$ cat config.mk
export PLATFORM = ihp-sg13g2
export DESIGN_NAME = uart_tx
export DESIGN_NICKNAME = d
export VERILOG_FILES = /design/src/rtl/uart_pkg.sv /design/src/rtl/uart_tx_baud_gen.sv /design/src/rtl/uart_tx.sv
export SDC_FILE = /design/constraint.sdc
export NUM_CORES = 1
export LEC_CHECK = 0
export ABC_AREA = 0
export ABC_CLOCK_PERIOD_IN_PS = 1100
export BUFFER_PORTS_ARGS = -buffer_cell sg13g2_buf_2
export CORE_UTILIZATION = 40
export DETAILED_ROUTE_END_ITERATION = 12
export GPL_TIMING_DRIVEN = 0
export SLEW_MARGIN = 20
export SYNTH_ARGS = -nofsm -noshare
export SYNTH_HDL_FRONTEND = slang
export SYNTH_SLANG_ARGS = --single-unit
$ cat constraint.sdc
create_clock -name clk_i -period 1.1 [get_ports clk_i]
set_clock_uncertainty 0.1 [all_clocks]
set_input_delay 0.11 -clock clk_i [delete_from_list [all_inputs] [get_ports clk_i]]
set_output_delay 0.11 -clock clk_i [all_outputs]
set_load 0.005 [all_outputs]
$ cat src/rtl/uart_pkg.sv
// Shared types, constants and helpers for the UART transmit path.
package uart_pkg;

    typedef enum logic [2:0] {
        TX_IDLE,
        TX_START,
        TX_DATA,
        TX_PARITY,
        TX_STOP
    } tx_state_e;

    localparam logic IDLE_LEVEL = 1'b1;

    // Integer clocks-per-bit for a given system clock and line rate.
    function automatic int unsigned calc_div(input int unsigned clock, input int unsigned baud);
        return clock / baud;
    endfunction

endpackage

$ cat src/rtl/uart_tx_baud_gen.sv
// Bit-period tick generator: counts 0..DIV-1 while enabled and flags the last count.
module uart_tx_baud_gen #(
    parameter int unsigned DIV = 5
) (
    input  logic clk_i,
    input  logic rst_ni,
    input  logic en_i,
    input  logic clear_i,
    output logic tick_o
);

    localparam int unsigned CW = (DIV > 1) ? $clog2(DIV) : 1;
    localparam logic [CW-1:0] LAST = CW'(DIV - 1);

    logic [CW-1:0] r_cnt;
    logic          w_last;

    assign w_last = (r_cnt == LAST);

    // Clear restarts the bit period on acceptance; otherwise wrap at DIV-1.
    always_ff @(posedge clk_i or negedge rst_ni) begin
        if (!rst_ni) begin
            r_cnt <= '0;
        end else if (clear_i) begin
            r_cnt <= '0;
        end else if (en_i) begin
            r_cnt <= w_last ? '0 : r_cnt + CW'(1);
        end
    end

    assign tick_o = en_i && w_last;

endmodule

$ cat src/rtl/uart_tx.sv
// UART transmit engine: start bit, DATA_BITS LSB first, optional parity, STOP_BITS stop bits.
// Optional parity bit and parity_odd_i port are enabled with `define UART_TX_PARITY_EN.
module uart_tx
    import uart_pkg::*;
#(
    parameter int unsigned CLOCK     = 100000000,
    parameter int unsigned BAUD_RATE = 20000000,
    parameter int unsigned DIV       = calc_div(CLOCK, BAUD_RATE),
    parameter int unsigned DATA_BITS = 8,
    parameter int unsigned STOP_BITS = 1
) (
    input  logic                 clk_i,
    input  logic                 rst_ni,
    input  logic [DATA_BITS-1:0] tx_data_i,
    input  logic                 tx_valid_i,
`ifdef UART_TX_PARITY_EN
    input  logic                 parity_odd_i,
`endif
    output logic                 tx_ready_o,
    output logic                 tx_o,
    output logic                 tx_busy_o,
    output logic                 tx_done_o
);

    localparam int unsigned IW = $clog2(DATA_BITS);

    // Reject illegal configurations at elaboration.
    generate
        if (DIV < 2 || DATA_BITS < 5 || DATA_BITS > 9 || STOP_BITS < 1 || STOP_BITS > 2) begin : g_cfg_chk
            $error("uart_tx: illegal configuration (DIV>=2, DATA_BITS 5..9, STOP_BITS 1..2)");
        end
    endgenerate

    tx_state_e          r_state;
    logic [DATA_BITS-1:0] r_shift;
    logic [IW-1:0]      r_idx;
    logic               r_stop_cnt;
    logic               r_tx;
    logic               r_ready;
    logic               r_busy;
    logic               r_done;
`ifdef UART_TX_PARITY_EN
    logic               r_par;
`endif

    logic w_accept;
    logic w_tick;
    logic w_en;

    assign w_accept = tx_valid_i && r_ready;
    assign w_en     = (r_state != TX_IDLE);

    uart_tx_baud_gen #(
        .DIV(DIV)
    ) u_baud_gen (
        .clk_i  (clk_i),
        .rst_ni (rst_ni),
        .en_i   (w_en),
        .clear_i(w_accept),
        .tick_o (w_tick)
    );

    // Frame sequencer; tx_o is loaded with the level of the state being entered.
    always_ff @(posedge clk_i or negedge rst_ni) begin
        if (!rst_ni) begin
            r_state    <= TX_IDLE;
            r_shift    <= '0;
            r_idx      <= '0;
            r_stop_cnt <= 1'b0;
            r_tx       <= IDLE_LEVEL;
            r_ready    <= 1'b1;
            r_busy     <= 1'b0;
            r_done     <= 1'b0;
`ifdef UART_TX_PARITY_EN
            r_par      <= 1'b0;
`endif
        end else begin
            r_done <= 1'b0;
            case (r_state)
                TX_IDLE: begin
                    if (w_accept) begin
                        r_shift <= tx_data_i;
`ifdef UART_TX_PARITY_EN
                        r_par   <= ^tx_data_i;
`endif
                        r_tx    <= 1'b0;
                        r_ready <= 1'b0;
                        r_busy  <= 1'b1;
                        r_state <= TX_START;
                    end
                end
                TX_START: begin
                    if (w_tick) begin
                        r_idx   <= '0;
                        r_tx    <= r_shift[0];
                        r_state <= TX_DATA;
                    end
                end
                TX_DATA: begin
                    if (w_tick) begin
                        r_shift <= r_shift >> 1;
                        r_idx   <= r_idx + IW'(1);
                        if (r_idx == IW'(DATA_BITS - 1)) begin
`ifdef UART_TX_PARITY_EN
                            r_tx    <= r_par ^ parity_odd_i;
                            r_state <= TX_PARITY;
`else
                            r_tx       <= IDLE_LEVEL;
                            r_stop_cnt <= 1'b0;
                            r_state    <= TX_STOP;
`endif
                        end else begin
                            r_tx <= r_shift[1];
                        end
                    end
                end
`ifdef UART_TX_PARITY_EN
                TX_PARITY: begin
                    if (w_tick) begin
                        r_tx       <= IDLE_LEVEL;
                        r_stop_cnt <= 1'b0;
                        r_state    <= TX_STOP;
                    end
                end
`endif
                TX_STOP: begin
                    if (w_tick) begin
                        if (r_stop_cnt == 1'(STOP_BITS - 1)) begin
                            r_ready <= 1'b1;
                            r_busy  <= 1'b0;
                            r_done  <= 1'b1;
                            r_state <= TX_IDLE;
                        end else begin
                            r_stop_cnt <= r_stop_cnt + 1'b1;
                        end
                    end
                end
                default: begin
                    r_tx    <= IDLE_LEVEL;
                    r_ready <= 1'b1;
                    r_busy  <= 1'b0;
                    r_state <= TX_IDLE;
                end
            endcase
        end
    end

    assign tx_o       = r_tx;
    assign tx_ready_o = r_ready;
    assign tx_busy_o  = r_busy;
    assign tx_done_o  = r_done;

endmodule

Word level (Yosys, flattened, before mapping)

Cells that the tools add are included.
Widths: inputs -> output; s select.

Input bits: 11
Flip-flop bits (word level): 22

Reduce and logical (&&, ||, !) cells: 15
Muxes and demuxes: 36
Add/sub/neg operators: 3
Equal/unequal tests: 11
Bitwise logic cells: 2

Operator list:

| kind                | count |
|---|---|
| $mux 3              | 11 |
| $mux 1              | 16 |
| $mux 8              | 2 |
| $pmux 8 s2          | 1 |
| $pmux 3 s4          | 1 |
| $reduce_and 4->1    | 3 |
| $eq 3x3->1 const B  | 3 |
| $ne 2x1->1 const B  | 4 |
| $reduce_bool 2->1   | 4 |
| $add 3x1->3 const B | 2 |
| $pmux 1 s3          | 2 |
| $pmux 3 s2          | 1 |
| $reduce_and 3->1    | 2 |
| $reduce_and 6->1    | 1 |
| $ne 2x2->1 const B  | 2 |
| $pmux 1 s4          | 1 |
| $eq 3x1->1 const B  | 1 |
| $eq 3x2->1 const B  | 1 |
| $logic_not 3->1     | 1 |
| $reduce_bool 3->1   | 1 |
| $logic_and 1x1->1   | 2 |
| $not 1->1           | 2 |
| $pmux 1 s2          | 1 |
| $reduce_or 2->1     | 1 |
| $add 1x1->1 const B | 1 |

Longest topological paths before layout

Gate-level depths: netlist of the first run.

Word-level depth: 4
Gate-level depth with buffers: 6
Gate-level depth less buffers: 4

By module

Synthesis of the first run repeated with hierarchy kept, for this count alone.

Cell total of the unflattened synthesis: 122
Area, all modules: 2,115.5 sq um

By module, submodules not included:

| module           | area each (sq um) | instances | seq. area each (sq um) | cells each |
|---|---|---|---|---|
| uart_tx          | 1,818.0           | 1         | 881.8                  | 103 |
| uart_tx_baud_gen | 297.5             | 1         | 147.0                  | 19 |

Least setup slack after synthesis of the first run

No wires, ideal clock.

Path type: flip-flop to flip-flop
Start point: register u_baud_gen.r_cnt[2]
End point: register r_shift[0]
Path slack: 80 ps
Required time: 862 ps
Library setup time: 138 ps
Arrival: 782 ps
Cell stages (with the launch flop): 6
Path through: dfrbpq_1 nor2b_2 nand4_1 buf_4 nor2b_2 a221oi_1

Cells in the longest elaborated chain, start to end: 4

Ends and longest elaborated chain:

| item                       | RTL line               | source |
|---|---|---|
| start: declaration         | uart_tx_baud_gen.sv:15 | `logic [CW-1:0] r_cnt;` |
| start signal: assignment   | uart_tx_baud_gen.sv:27 | `r_cnt <= w_last ? '0 : r_cnt + CW'(1);` |
| $eq 3x3->1                 | uart_tx_baud_gen.sv:18 | `assign w_last = (r_cnt == LAST);` |
| $logic_and 1x1->1          | uart_tx_baud_gen.sv:31 | `assign tick_o = en_i && w_last;` |
| $ne 2x1->1 (no line)       | --                     |  |
| $reduce_and 3->1 (no line) | --                     |  |
| end signal: assignment     | uart_tx.sv:82          | `r_shift <= tx_data_i;` |
| end signal: assignment     | uart_tx.sv:101         | `r_shift <= r_shift >> 1;` |
| end: declaration           | uart_tx.sv:35          | `logic [DATA_BITS-1:0] r_shift;` |

No other way between the ends.
A chain may end at the register's enable or synchronous reset.

Worst setup path in the final report of the first run

Start point: register r_state[2]
End point: register r_shift[7]

Cells in the longest elaborated chain, start to end: 4

Ends and longest elaborated chain:

| item                       | RTL line               | source |
|---|---|---|
| start: declaration         | uart_tx.sv:34          | `tx_state_e r_state;` |
| start signal: assignment   | uart_tx.sv:66          | `r_state <= TX_IDLE;` |
| start signal: assignment   | uart_tx.sv:89          | `r_state <= TX_START;` |
| start signal: assignment   | uart_tx.sv:96          | `r_state <= TX_DATA;` |
| $reduce_bool 3->1          | uart_tx.sv:51          | `assign w_en = (r_state != TX_IDLE);` |
| $logic_and 1x1->1          | uart_tx_baud_gen.sv:31 |  |
| $ne 2x1->1 (no line)       | --                     |  |
| $reduce_and 3->1 (no line) | --                     |  |

Parallel ways exist; a longest one is shown, timed or not.

==> results.py, run 1 <==
metrics = {
    "synthesis": {
        "synthTopCellsByArea": "dfrbpq_1 (50%), o21ai_1 (6.6%), nor2_1 (6.3%), a221oi_1 (5.6%), inv_1 (5.0%)",
        "synth_largest_area_cell": "dfrbpq_1",
        "synth_seq_cells": 21,
        "synth_top_area_frac": 0.497,
        "synth_nets": 146,
        "syn_area_mm2": 0.00207,
        "synth.distinct_cells": 26,
        "synth-seq-area-share": 0.497,
        "yosys_warnings": 1,
        "postSynthCellCount": 135,
        "syn_area_per_cell_um2": 15.3,
    },
    "drt": {
        "via_per_inst": 5.97,
        "dr.pass1.iters": 4,
        "drt-total-wl_um": 4190,
        "top_layer_used": "Metal5",
        "wire_per_inst_um": 21.9,
        "initialDrtViolationCount": 131,
        "drc": 0,
        "wl_metal2_um": 2140,
        "route.metal3.wl_um": 1740,
        "routed-via-count": 1140,
        "wl_metal4_um": 307,
        "antenna_left": 0,
    },
    "die": {
        "die-area_mm2": 0.0114,
        "tap_cells": 0,
        "coreArea_mm2": 0.00487,
        "rows": 18,
        "die_x_um": 107,
        "die_y_um": 107,
        "initial_utilization": 0.425,
        "io_pins": 15,
    },
    "critical_path": {
        "critPathKind": "reg2reg",
        "critical-path-max-stage-delay_ns": 0.20,
        "crit_top_cell": "buf_8",
        "crit_arrival_ns": 1.02,
        "r2r-end": "r_shift[7]$_DFFE_PN0P_",
        "regToRegStartpoint": "r_state[2]$_DFFE_PN0P_",
        "cp.required_ns": 1.07,
        "end_kind": "register",
        "startpoint_type": "register",
        "r2r_cells": 8,
        "path_cells": "buf_8 -> buf_16 -> nor3_2 -> and2_2 -> buf_8 -> buf_8 -> nand2_1 -> o21ai_1",
        "path_max_fanout": 8,
        "ff2ff_setup_slack_ns": 0.05,
        "crit_slowest_cell": "dfrbpq_2",
    },
    "power_and_ir_drop": {
        "p_leak_nw": 148,
        "max-vdd-ir-drop_v": 0.00334,
        "power_density_mw_per_mm2": 510,
    },
    "timing": {
        "finalSetupViolations": 0,
        "drv_fanout": 0,
        "hold_violations": 0,
        "hold_ws_ns": 0.00183,
        "period_share": 0.958,
        "fin_crit_ns": 1.05,
        "slew_viol_final": 0,
        "slew-limit-headroom": 0.904,
        "worst_pin_slew_ns": 0.240,
        "fmax_ghz": 0.949,
        "rsz0062_at_grt": "yes",
    },
    "job": {
        "drv_cap": 0,
    },
    "hold_path": {
        "holdPathEnd": "r_shift[2]$_DFFE_PN0P_",
        "whs_path_depth": 3,
        "hold_path.startpoint": "tx_data_i[2]",
        "min_path_type": "in2reg",
    },
    "cts": {
        "htreeDepth": 2,
        "clkLatencyLatePin_ns": 0.19,
        "cts_num_sinks": 21,
        "numCtsBuffers": 5,
        "cts_tree": "done",
        "path_clk_slew_ns": 0.04,
        "clockBufferDepth": 2,
        "root_buffer": "buf_4",
    },
    "placed_design": {
        "gp_congestion": 0.479,
        "dp_hpwl_um": 2830,
        "dp_cells": 160,
        "portBuffers": 14,
    },
    "global_route": {
        "grt_start_max_net_pins": 9,
        "antenna_found_initial": 0,
        "globalRouteOverflowTotal": 0,
        "grt_pass1_wl_um": 6460,
        "grt_usage": 0.0522,
        "first_global_vias": 1066,
    },
    "layout": {
        "fin_cells": 191,
        "fillers": 284,
        "synthToLayoutAreaGrowth_pct": 33.1,
        "drive_gt1_frac": 0.246,
        "fin_nets": 201,
        "n_antenna_cell": 0,
    },
    "run_status": {
        "status": "finished clean",
    },
}
==> synthesized netlist by cell type (all sizes together) <==
library cell	instances
a21o	1
a21oi	8
a221oi	8
a22oi	4
and2	3
buf	6
dfrbpq	21
inv	21
mux2	1
nand2	7
nand2b	1
nand3	3
nand4	1
nor2	18
nor2b	6
nor3	3
nor4	4
o21ai	15
or2	2
xnor2	2
==> power by group <==
| part | internal, W | switching, W |
|---|---|---|
| Sequential | 0.000974 | 0.00000242 |
| Combinational | 0.0000388 | 0.0000353 |
| Clock | 0.000176 | 0.000176 |
| Total | 0.00119 | 0.000214 |
==> cells by family (layout without fill, tap and decap cells) <==
| group | after synthesis | in the layout | share of synthesized area |
|---|---|---|---|
| multiplexers | 1 | 1 | 0.00877 |
| AO/OA/AOI/OAI | 36 | 36 | 0.184 |
| AND/OR/NAND/NOR | 48 | 48 | 0.205 |
| flip-flops | 21 | 21 | 0.497 |
| XOR/XNOR | 2 | 2 | 0.0140 |
| buffers and inverters | 27 | 83 | 0.0904 |
==> stage by stage <==
stage	utilization	setup slack, ns	power [W]	setup TNS [ns]	area, um2
after floorplan	-	0.0804	0.00101	0	2070
after global placement	0.451	-0.0231	0.00103	-0.126	2200
after detailed placement	0.468	-0.280	0.00104	-3.04	2280
after CTS	0.534	-0.00634	0.00140	-0.00634	2600
after global routing	0.566	-0.0250	0.00145	-0.0398	2750
final	0.566	0.0458	0.00140	0	2750
==> how the worst max path moves through the flow <==
stage / end / startpoint / slack, ns / cells after the start
2_1_floorplan: r_shift[0]$_DFFE_PN0P_ / u_baud_gen.r_cnt[2]$_DFFE_PN0P_ / 0.08 / 5
3_3_place_gp: r_shift[2]$_DFFE_PN0P_ / r_state[0]$_DFFE_PN0P_ / -0.02 / 5
3_5_place_dp: r_shift[2]$_DFFE_PN0P_ / u_baud_gen.r_cnt[0]$_DFFE_PN0P_ / -0.28 / 8
4_1_cts: r_shift[2]$_DFFE_PN0P_ / u_baud_gen.r_cnt[2]$_DFFE_PN0P_ / -0.006 / 6
5_1_grt: r_shift[1]$_DFFE_PN0P_ / r_state[2]$_DFFE_PN0P_ / -0.02 / 6
6_report: r_shift[7]$_DFFE_PN0P_ / r_state[2]$_DFFE_PN0P_ / 0.05 / 8
==> layer usage <==
metal / GRT usage / up-vias
Metal5: 0 / -
Metal1: - / 586
Metal3: 0.0785 / 54
Metal4: 0 / 4
Metal2: 0.137 / 496
==> cell type report <==
cell class                      count  area, um2  share of cell area
Inverter                           21        132              0.0481
Buffer                              4       68.9              0.0250
Sequential cell                    21       1040               0.377
Clock inverter                      3       16.3             0.00593
Multi-Input combinational cell     87        871               0.316
Timing Repair Buffer               50        553               0.201
Clock buffer                        5       72.6              0.0264
==> sequential cells by signal (all words and copies together), names as in the netlist <==
signal            flops
tx_busy_o             1
tx_ready_o            1
tx_o                  1
r_shift               8
tx_done_o             1
u_baud_gen.r_cnt      3
r_state               3
r_idx                 3
==> what timing repair did <==
item | in CTS | in global routing
setup buffers | 8 | 12
hold buffers | 6 | 0
resized for setup | 23 | 15
endpoints found under the setup margin | 14 | 17
hold endpoints to repair | 6 | 0
pin swaps | 5 | 9
==> placed cells by master, fill, tap and decap left out, types with 5 or more instances in the layout <==
master / netlist / routed
inv_1: 19 / 22
buf_1: 1 / 22
buf_2: 2 / 18
nor2_1: 18 / 17
dfrbpq_1: 21 / 16
o21ai_1: 15 / 15
a221oi_1: 8 / 8
a21oi_1: 8 / 8
buf_8: 0 / 6
buf_4: 3 / 6
nand2_1: 7 / 6
dlygate4sd3_1: 0 / 6
dfrbpq_2: 0 / 5
==> worst max-delay path, delay by kind of cell (launching register included) <==
| family | cells | cell delay [ns] |
|---|---|---|
| buf+inv | 4 | 0.30 |
| simple gates | 3 | 0.29 |
| flops | 1 | 0.20 |
| compound gates | 1 | 0.03 |
No activity file was read; power rests on OpenSTA's default activity.
==> inputs of run 2 (changes only) <==
- BUFFER_PORTS_ARGS: -buffer_cell sg13g2_buf_2 -> unset
- DONT_BUFFER_PORTS: unset -> 1
==> results.py, run 2 (synthesis gave the netlist of run 1 again) <==
metrics = {
    "timing": {
        "hold_ws_ns": 0.0221,
        "tns_ns": 0,
        "finalSetupViolations": 0,
        "slew_viol_final": 0,
        "drv_fanout": 0,
        "slew-limit-headroom": 0.904,
        "rsz0062_at_grt": "yes",
        "hold_violations": 0,
        "worst_pin_slew_ns": 0.241,
        "fin_crit_ns": 1.06,
        "period_share": 0.963,
        "fmax_ghz": 0.944,
    },
    "layout": {
        "multi_input_area_um2": 873,
        "largest_register_ff_count": 8,
        "synthToLayoutAreaGrowth_pct": 27.6,
        "mostFrequentLayoutCells": "inv_1 (22), buf_1 (21), nor2_1 (17)",
        "drive_gt1_frac": 0.184,
        "n_antenna_cell": 0,
        "largest-register": "r_shift",
        "fillers": 271,
        "register_area_mm2": 0.00104,
        "fin_nets": 189,
        "final_common_cell": "inv_1",
    },
    "cts": {
        "cts_tree": "done",
        "clkLatencyLatePin_ns": 0.19,
        "path_clk_slew_ns": 0.04,
        "clockBufferDepth": 2,
        "htreeDepth": 2,
        "cts_num_sinks": 21,
        "root_buffer": "buf_4",
        "numCtsBuffers": 5,
    },
    "power_and_ir_drop": {
        "p_leak_nw": 157,
        "power_density_mw_per_mm2": 530,
        "max-vdd-ir-drop_v": 0.00421,
    },
    "critical_path": {
        "critical-path-max-stage-delay_ns": 0.21,
        "startpoint_type": "register",
        "cp_top_family": "buffers and inverters",
        "critPathKind": "reg2reg",
        "crit_arrival_ns": 1.02,
        "cp-startpoint": "r_state[1]$_DFFE_PN0P_",
        "path_max_fanout": 8,
        "crit_slowest_cell": "dfrbpq_2",
        "path_cells": "buf_8 -> inv_2 -> buf_4 -> nor4_2 -> a22oi_1 -> o21ai_1",
        "cp.required_ns": 1.06,
        "critPathBufInv": 3,
        "end_kind": "register",
        "regToRegStartpoint": "r_state[1]$_DFFE_PN0P_",
    },
    "die": {
        "initial_utilization": 0.425,
        "die-area_mm2": 0.0114,
        "die_x_um": 107,
        "coreArea_mm2": 0.00487,
        "tap_cells": 0,
        "io_pins": 15,
        "rows": 18,
        "die_y_um": 107,
    },
    "placed_design": {
        "dp_hpwl_um": 2600,
        "portBuffers": 0,
        "gp_congestion": 0.494,
    },
    "drt": {
        "dr.pass1.iters": 4,
        "drt-total-wl_um": 4000,
        "antenna_left": 0,
        "routed-via-count": 1074,
        "drc": 0,
        "wire_per_inst_um": 22.4,
        "via_per_inst": 6.00,
        "initialDrtViolationCount": 88,
    },
    "global_route": {
        "grt_pass1_wl_um": 6440,
        "globalRouteOverflowTotal": 0,
        "grt_start_max_net_pins": 22,
        "grt_usage": 0.0527,
        "first_global_vias": 1028,
        "antenna_found_initial": 0,
    },
    "hold_path": {
        "hold_path.startpoint": "tx_valid_i",
        "min_path_type": "in2reg",
    },
    "job": {
        "drv_cap": 0,
    },
    "run_status": {
        "status": "finished clean",
    },
}
## run 2: changes by cell type in the layout (fill, tap and decap cells not counted), moves of 2 or more
cell	before	now
buf_8	6	4
buf_2	18	4
buf_4	6	8
dlygate4sd3_1	6	9
## run 2: through the flow
step / worst slack [ns] / cells / area, um2 / total power [W] / util
floorplan: 0.0804 / 135 / 2070 / 0.00101 / -
global placement: -0.0308 / 135 / 2070 / 0.00101 / 0.425
detailed placement: -0.304 / 142 / 2120 / 0.00101 / 0.435
CTS: -0.0198 / 166 / 2490 / 0.00140 / 0.511
global route: -0.0520 / 179 / 2640 / 0.00145 / 0.543
finish: 0.0411 / 179 / 2640 / 0.00140 / 0.543
## run 2: what timing repair did
| item | 4_1_cts | 5_1_grt |
|---|---|---|
| resized for setup | 21 | 12 |
| setup endpoints to repair | 14 | 16 |
| pin swaps | 6 | 9 |
| hold endpoints to repair | 29 | 0 |
| setup buffers | 9 | 11 |
| hold buffers | 9 | 0 |
## run 2: area by class of cell
cell class / count / area share
Sequential cell: 21 / 0.393
Multi-Input combinational cell: 87 / 0.331
Timing Repair Buffer: 38 / 0.176
Inverter: 21 / 0.0460
Clock buffer: 5 / 0.0275
Buffer: 4 / 0.0206
Clock inverter: 3 / 0.00619
## run 2: path summary, 6_finish.rpt
kind,endpoint,slack (ns),cells after the start
hold / removal,u_baud_gen.r_cnt[2]$_DFFE_PN0P_,0.02,2
setup / recovery,r_idx[2]$_DFFE_PN0P_,0.04,6
max in group asynchronous,tx_busy_o$_DFFE_PN0P_,0.19,3
setup reg to reg,r_idx[2]$_DFFE_PN0P_,0.04,6
hold reg to reg,r_shift[5]$_DFFE_PN0P_,0.21,2
min in group asynchronous,tx_o$_DFFE_PN1P_,0.40,2
## run 2: metal layers
metal / vias to the layer above / part of all wire / wire length (um) / track usage
Metal1: 565 / - / - / -
Metal5: - / 0.0015 / 6 / 0
Metal4: 4 / 0.035 / 139 / 0.00171
Metal3: 31 / 0.41 / 1650 / 0.0720
Metal2: 474 / 0.55 / 2210 / 0.146
## run 2: report_power, final
part | switching (W) | total [W] | internal, W
registers | 0.00000212 | 0.000976 | 0.000974
logic | 0.0000332 | 0.0000707 | 0.0000375
clock network | 0.000176 | 0.000352 | 0.000176
==> inputs of run 3 (changes only) <==
- ABC_CLOCK_PERIOD_IN_PS: 1100 -> 900
- PLACE_DENSITY_LB_ADDON: unset -> 0.08
- clock period: 1.1 -> 0.9 ns (I/O delays scaled with it)
==> results.py, run 3 (synthesis gave the netlist of run 1 again) <==
metrics = {
    "die": {
        "coreArea_mm2": 0.00487,
        "io_pins": 15,
        "die-area_mm2": 0.0114,
        "rows": 18,
        "initial_utilization": 0.425,
        "die_y_um": 107,
        "tap_cells": 0,
        "die_x_um": 107,
    },
    "drt": {
        "dr.pass1.iters": 4,
        "routed-via-count": 1139,
        "wl_metal4_um": 217,
        "via_per_inst": 5.93,
        "initialDrtViolationCount": 109,
        "wl_metal2_um": 2260,
        "route.metal3.wl_um": 1930,
        "top_layer_used": "Metal4",
        "drc": 0,
        "antenna_left": 0,
        "wire_per_inst_um": 23.0,
        "drt-total-wl_um": 4410,
    },
    "timing": {
        "fmax_ghz": 0.844,
        "finalSetupViolations": 21,
        "tns_ns": -3.90,
        "setup_slack_ns": -0.285,
        "period_share": 1.32,
        "rsz0062_at_grt": "yes",
        "slew_viol_final": 0,
        "hold_violations": 0,
        "slew-limit-headroom": 0.929,
        "fin_crit_ns": 1.19,
        "worst_pin_slew_ns": 0.179,
        "drv_fanout": 0,
    },
    "layout": {
        "fin_cells": 192,
        "design_area_mm2": 0.00302,
        "fin_nets": 202,
        "drive_gt1_frac": 0.307,
        "final_common_cell": "inv_1",
        "post-route-util": 0.621,
        "n_antenna_cell": 0,
        "largest_register_ff_count": 8,
        "largest-register": "r_shift",
        "synthToLayoutAreaGrowth_pct": 46.1,
        "mostFrequentLayoutCells": "inv_1 (21), buf_1 (19), o21ai_1 (15), dfrbpq_1 (15), nor2_1 (14)",
    },
    "cts": {
        "cts_num_sinks": 21,
        "path_clk_slew_ns": 0.05,
        "numCtsBuffers": 5,
        "clockBufferDepth": 2,
        "root_buffer": "buf_4",
        "clkLatencyLatePin_ns": 0.19,
        "htreeDepth": 2,
        "cts_tree": "done",
    },
    "global_route": {
        "first_global_vias": 1165,
        "grt_start_max_net_pins": 22,
        "grt_pass1_wl_um": 6940,
        "grt_usage": 0.0565,
        "antenna_found_initial": 0,
        "globalRouteOverflowTotal": 0,
    },
    "power_and_ir_drop": {
        "max-vdd-ir-drop_v": 0.00522,
        "p_comb_frac": 0.059,
        "switching_power_w": 0.000275,
        "sequentialPowerShare": 0.687,
        "cellInternalPower_w": 0.00146,
        "sw_frac_of_total": 0.158,
        "clkPwrFrac": 0.254,
        "p_leak_nw": 143,
        "power_density_mw_per_mm2": 575,
    },
    "critical_path": {
        "critical-path-max-stage-delay_ns": 0.20,
        "r2r_cells": 9,
        "crit_slowest_cell": "dfrbpq_2",
        "cp.required_ns": 0.86,
        "path_cells": "buf_8 -> buf_16 -> nand4_1 -> buf_4 -> buf_8 -> buf_1 -> buf_16 -> nor2_1 -> a221oi_1",
        "crit_arrival_ns": 1.15,
        "startpoint_type": "register",
        "critPathKind": "reg2reg",
        "end_kind": "register",
        "path_max_fanout": 7,
    },
    "placed_design": {
        "dp_hpwl_um": 2630,
        "post-place-ws_ns": -0.537,
        "dp_cells": 142,
        "gp_congestion": 0.459,
        "portBuffers": 0,
        "placed_area_mm2": 0.00216,
    },
    "run_status": {
        "failed_checks": "setup timing",
        "status": "finished with violations",
    },
    "hold_path": {
        "min_path_type": "in2reg",
        "whs_path_depth": 2,
    },
    "job": {
        "drv_cap": 0,
    },
}
## run 3: final timing paths
path	slack (ns)	end	startpoint
hold / removal	0.004	u_baud_gen.r_cnt[2]$_DFFE_PN0P_	tx_valid_i
max in group asynchronous	0.08	r_shift[1]$_DFFE_PN0P_	rst_ni
hold reg to reg	0.20	r_shift[4]$_DFFE_PN0P_	r_shift[4]$_DFFE_PN0P_
min in group asynchronous	0.41	tx_ready_o$_DFFE_PN1P_	rst_ni
setup / recovery	-0.29	r_shift[2]$_DFFE_PN0P_	r_state[1]$_DFFE_PN0P_
setup reg to reg	-0.29	r_shift[2]$_DFFE_PN0P_	r_state[1]$_DFFE_PN0P_
## run 3: power by group through the flow
stage | clock [W] | combinational [W] | sequential [W]
floorplan | 0 | 0.0000255 | 0.00121
global route | 0.000493 | 0.000113 | 0.00119
detailed placement | 0 | 0.0000325 | 0.00121
CTS | 0.000465 | 0.0000847 | 0.00119
finish | 0.000442 | 0.000103 | 0.00119
global placement | 0 | 0.0000308 | 0.00121
## run 3: critical path, delay by kind of cell, from the launching register on
family	cells	cell delay, ns
and+or+nand+nor	2	0.19
buffers and inverters	6	0.51
AOI/OAI and AO/OA	1	0.04
DFF	1	0.20
## run 3: final cells by class
cell class	instances	area, um2
fill	242	1850
inverter	21	131
sequential	21	1040
buffer	5	94.3
clock buffer	5	72.6
clock inverter	3	16.3
multi-input combinational	87	933
timing repair buffer	50	735
## run 3: metal layers
| metal | track usage | vias to the layer above |
|---|---|---|
| Metal1 | - | 589 |
| Metal2 | 0.142 | 518 |
| Metal3 | 0.0903 | 32 |
| Metal4 | 0 | 0 |
| Metal5 | 0 | - |
## run 3: timing repair
action	CTS	global route
endpoints found under the setup margin	20	37
resized for setup	40	24
pin swaps	11	20
setup buffers	21	10
hold buffers	10	0
endpoints found under the hold margin	30	0
## run 3: through the flow
stage          hold slack [ns]  total power (W)
2_1_floorplan           0.0827          0.00123
3_5_place_dp            0.0933          0.00124
6_report               0.00406          0.00174
4_1_cts                0.00392          0.00174
5_1_grt                0.00594          0.00180
3_3_place_gp            0.0903          0.00124
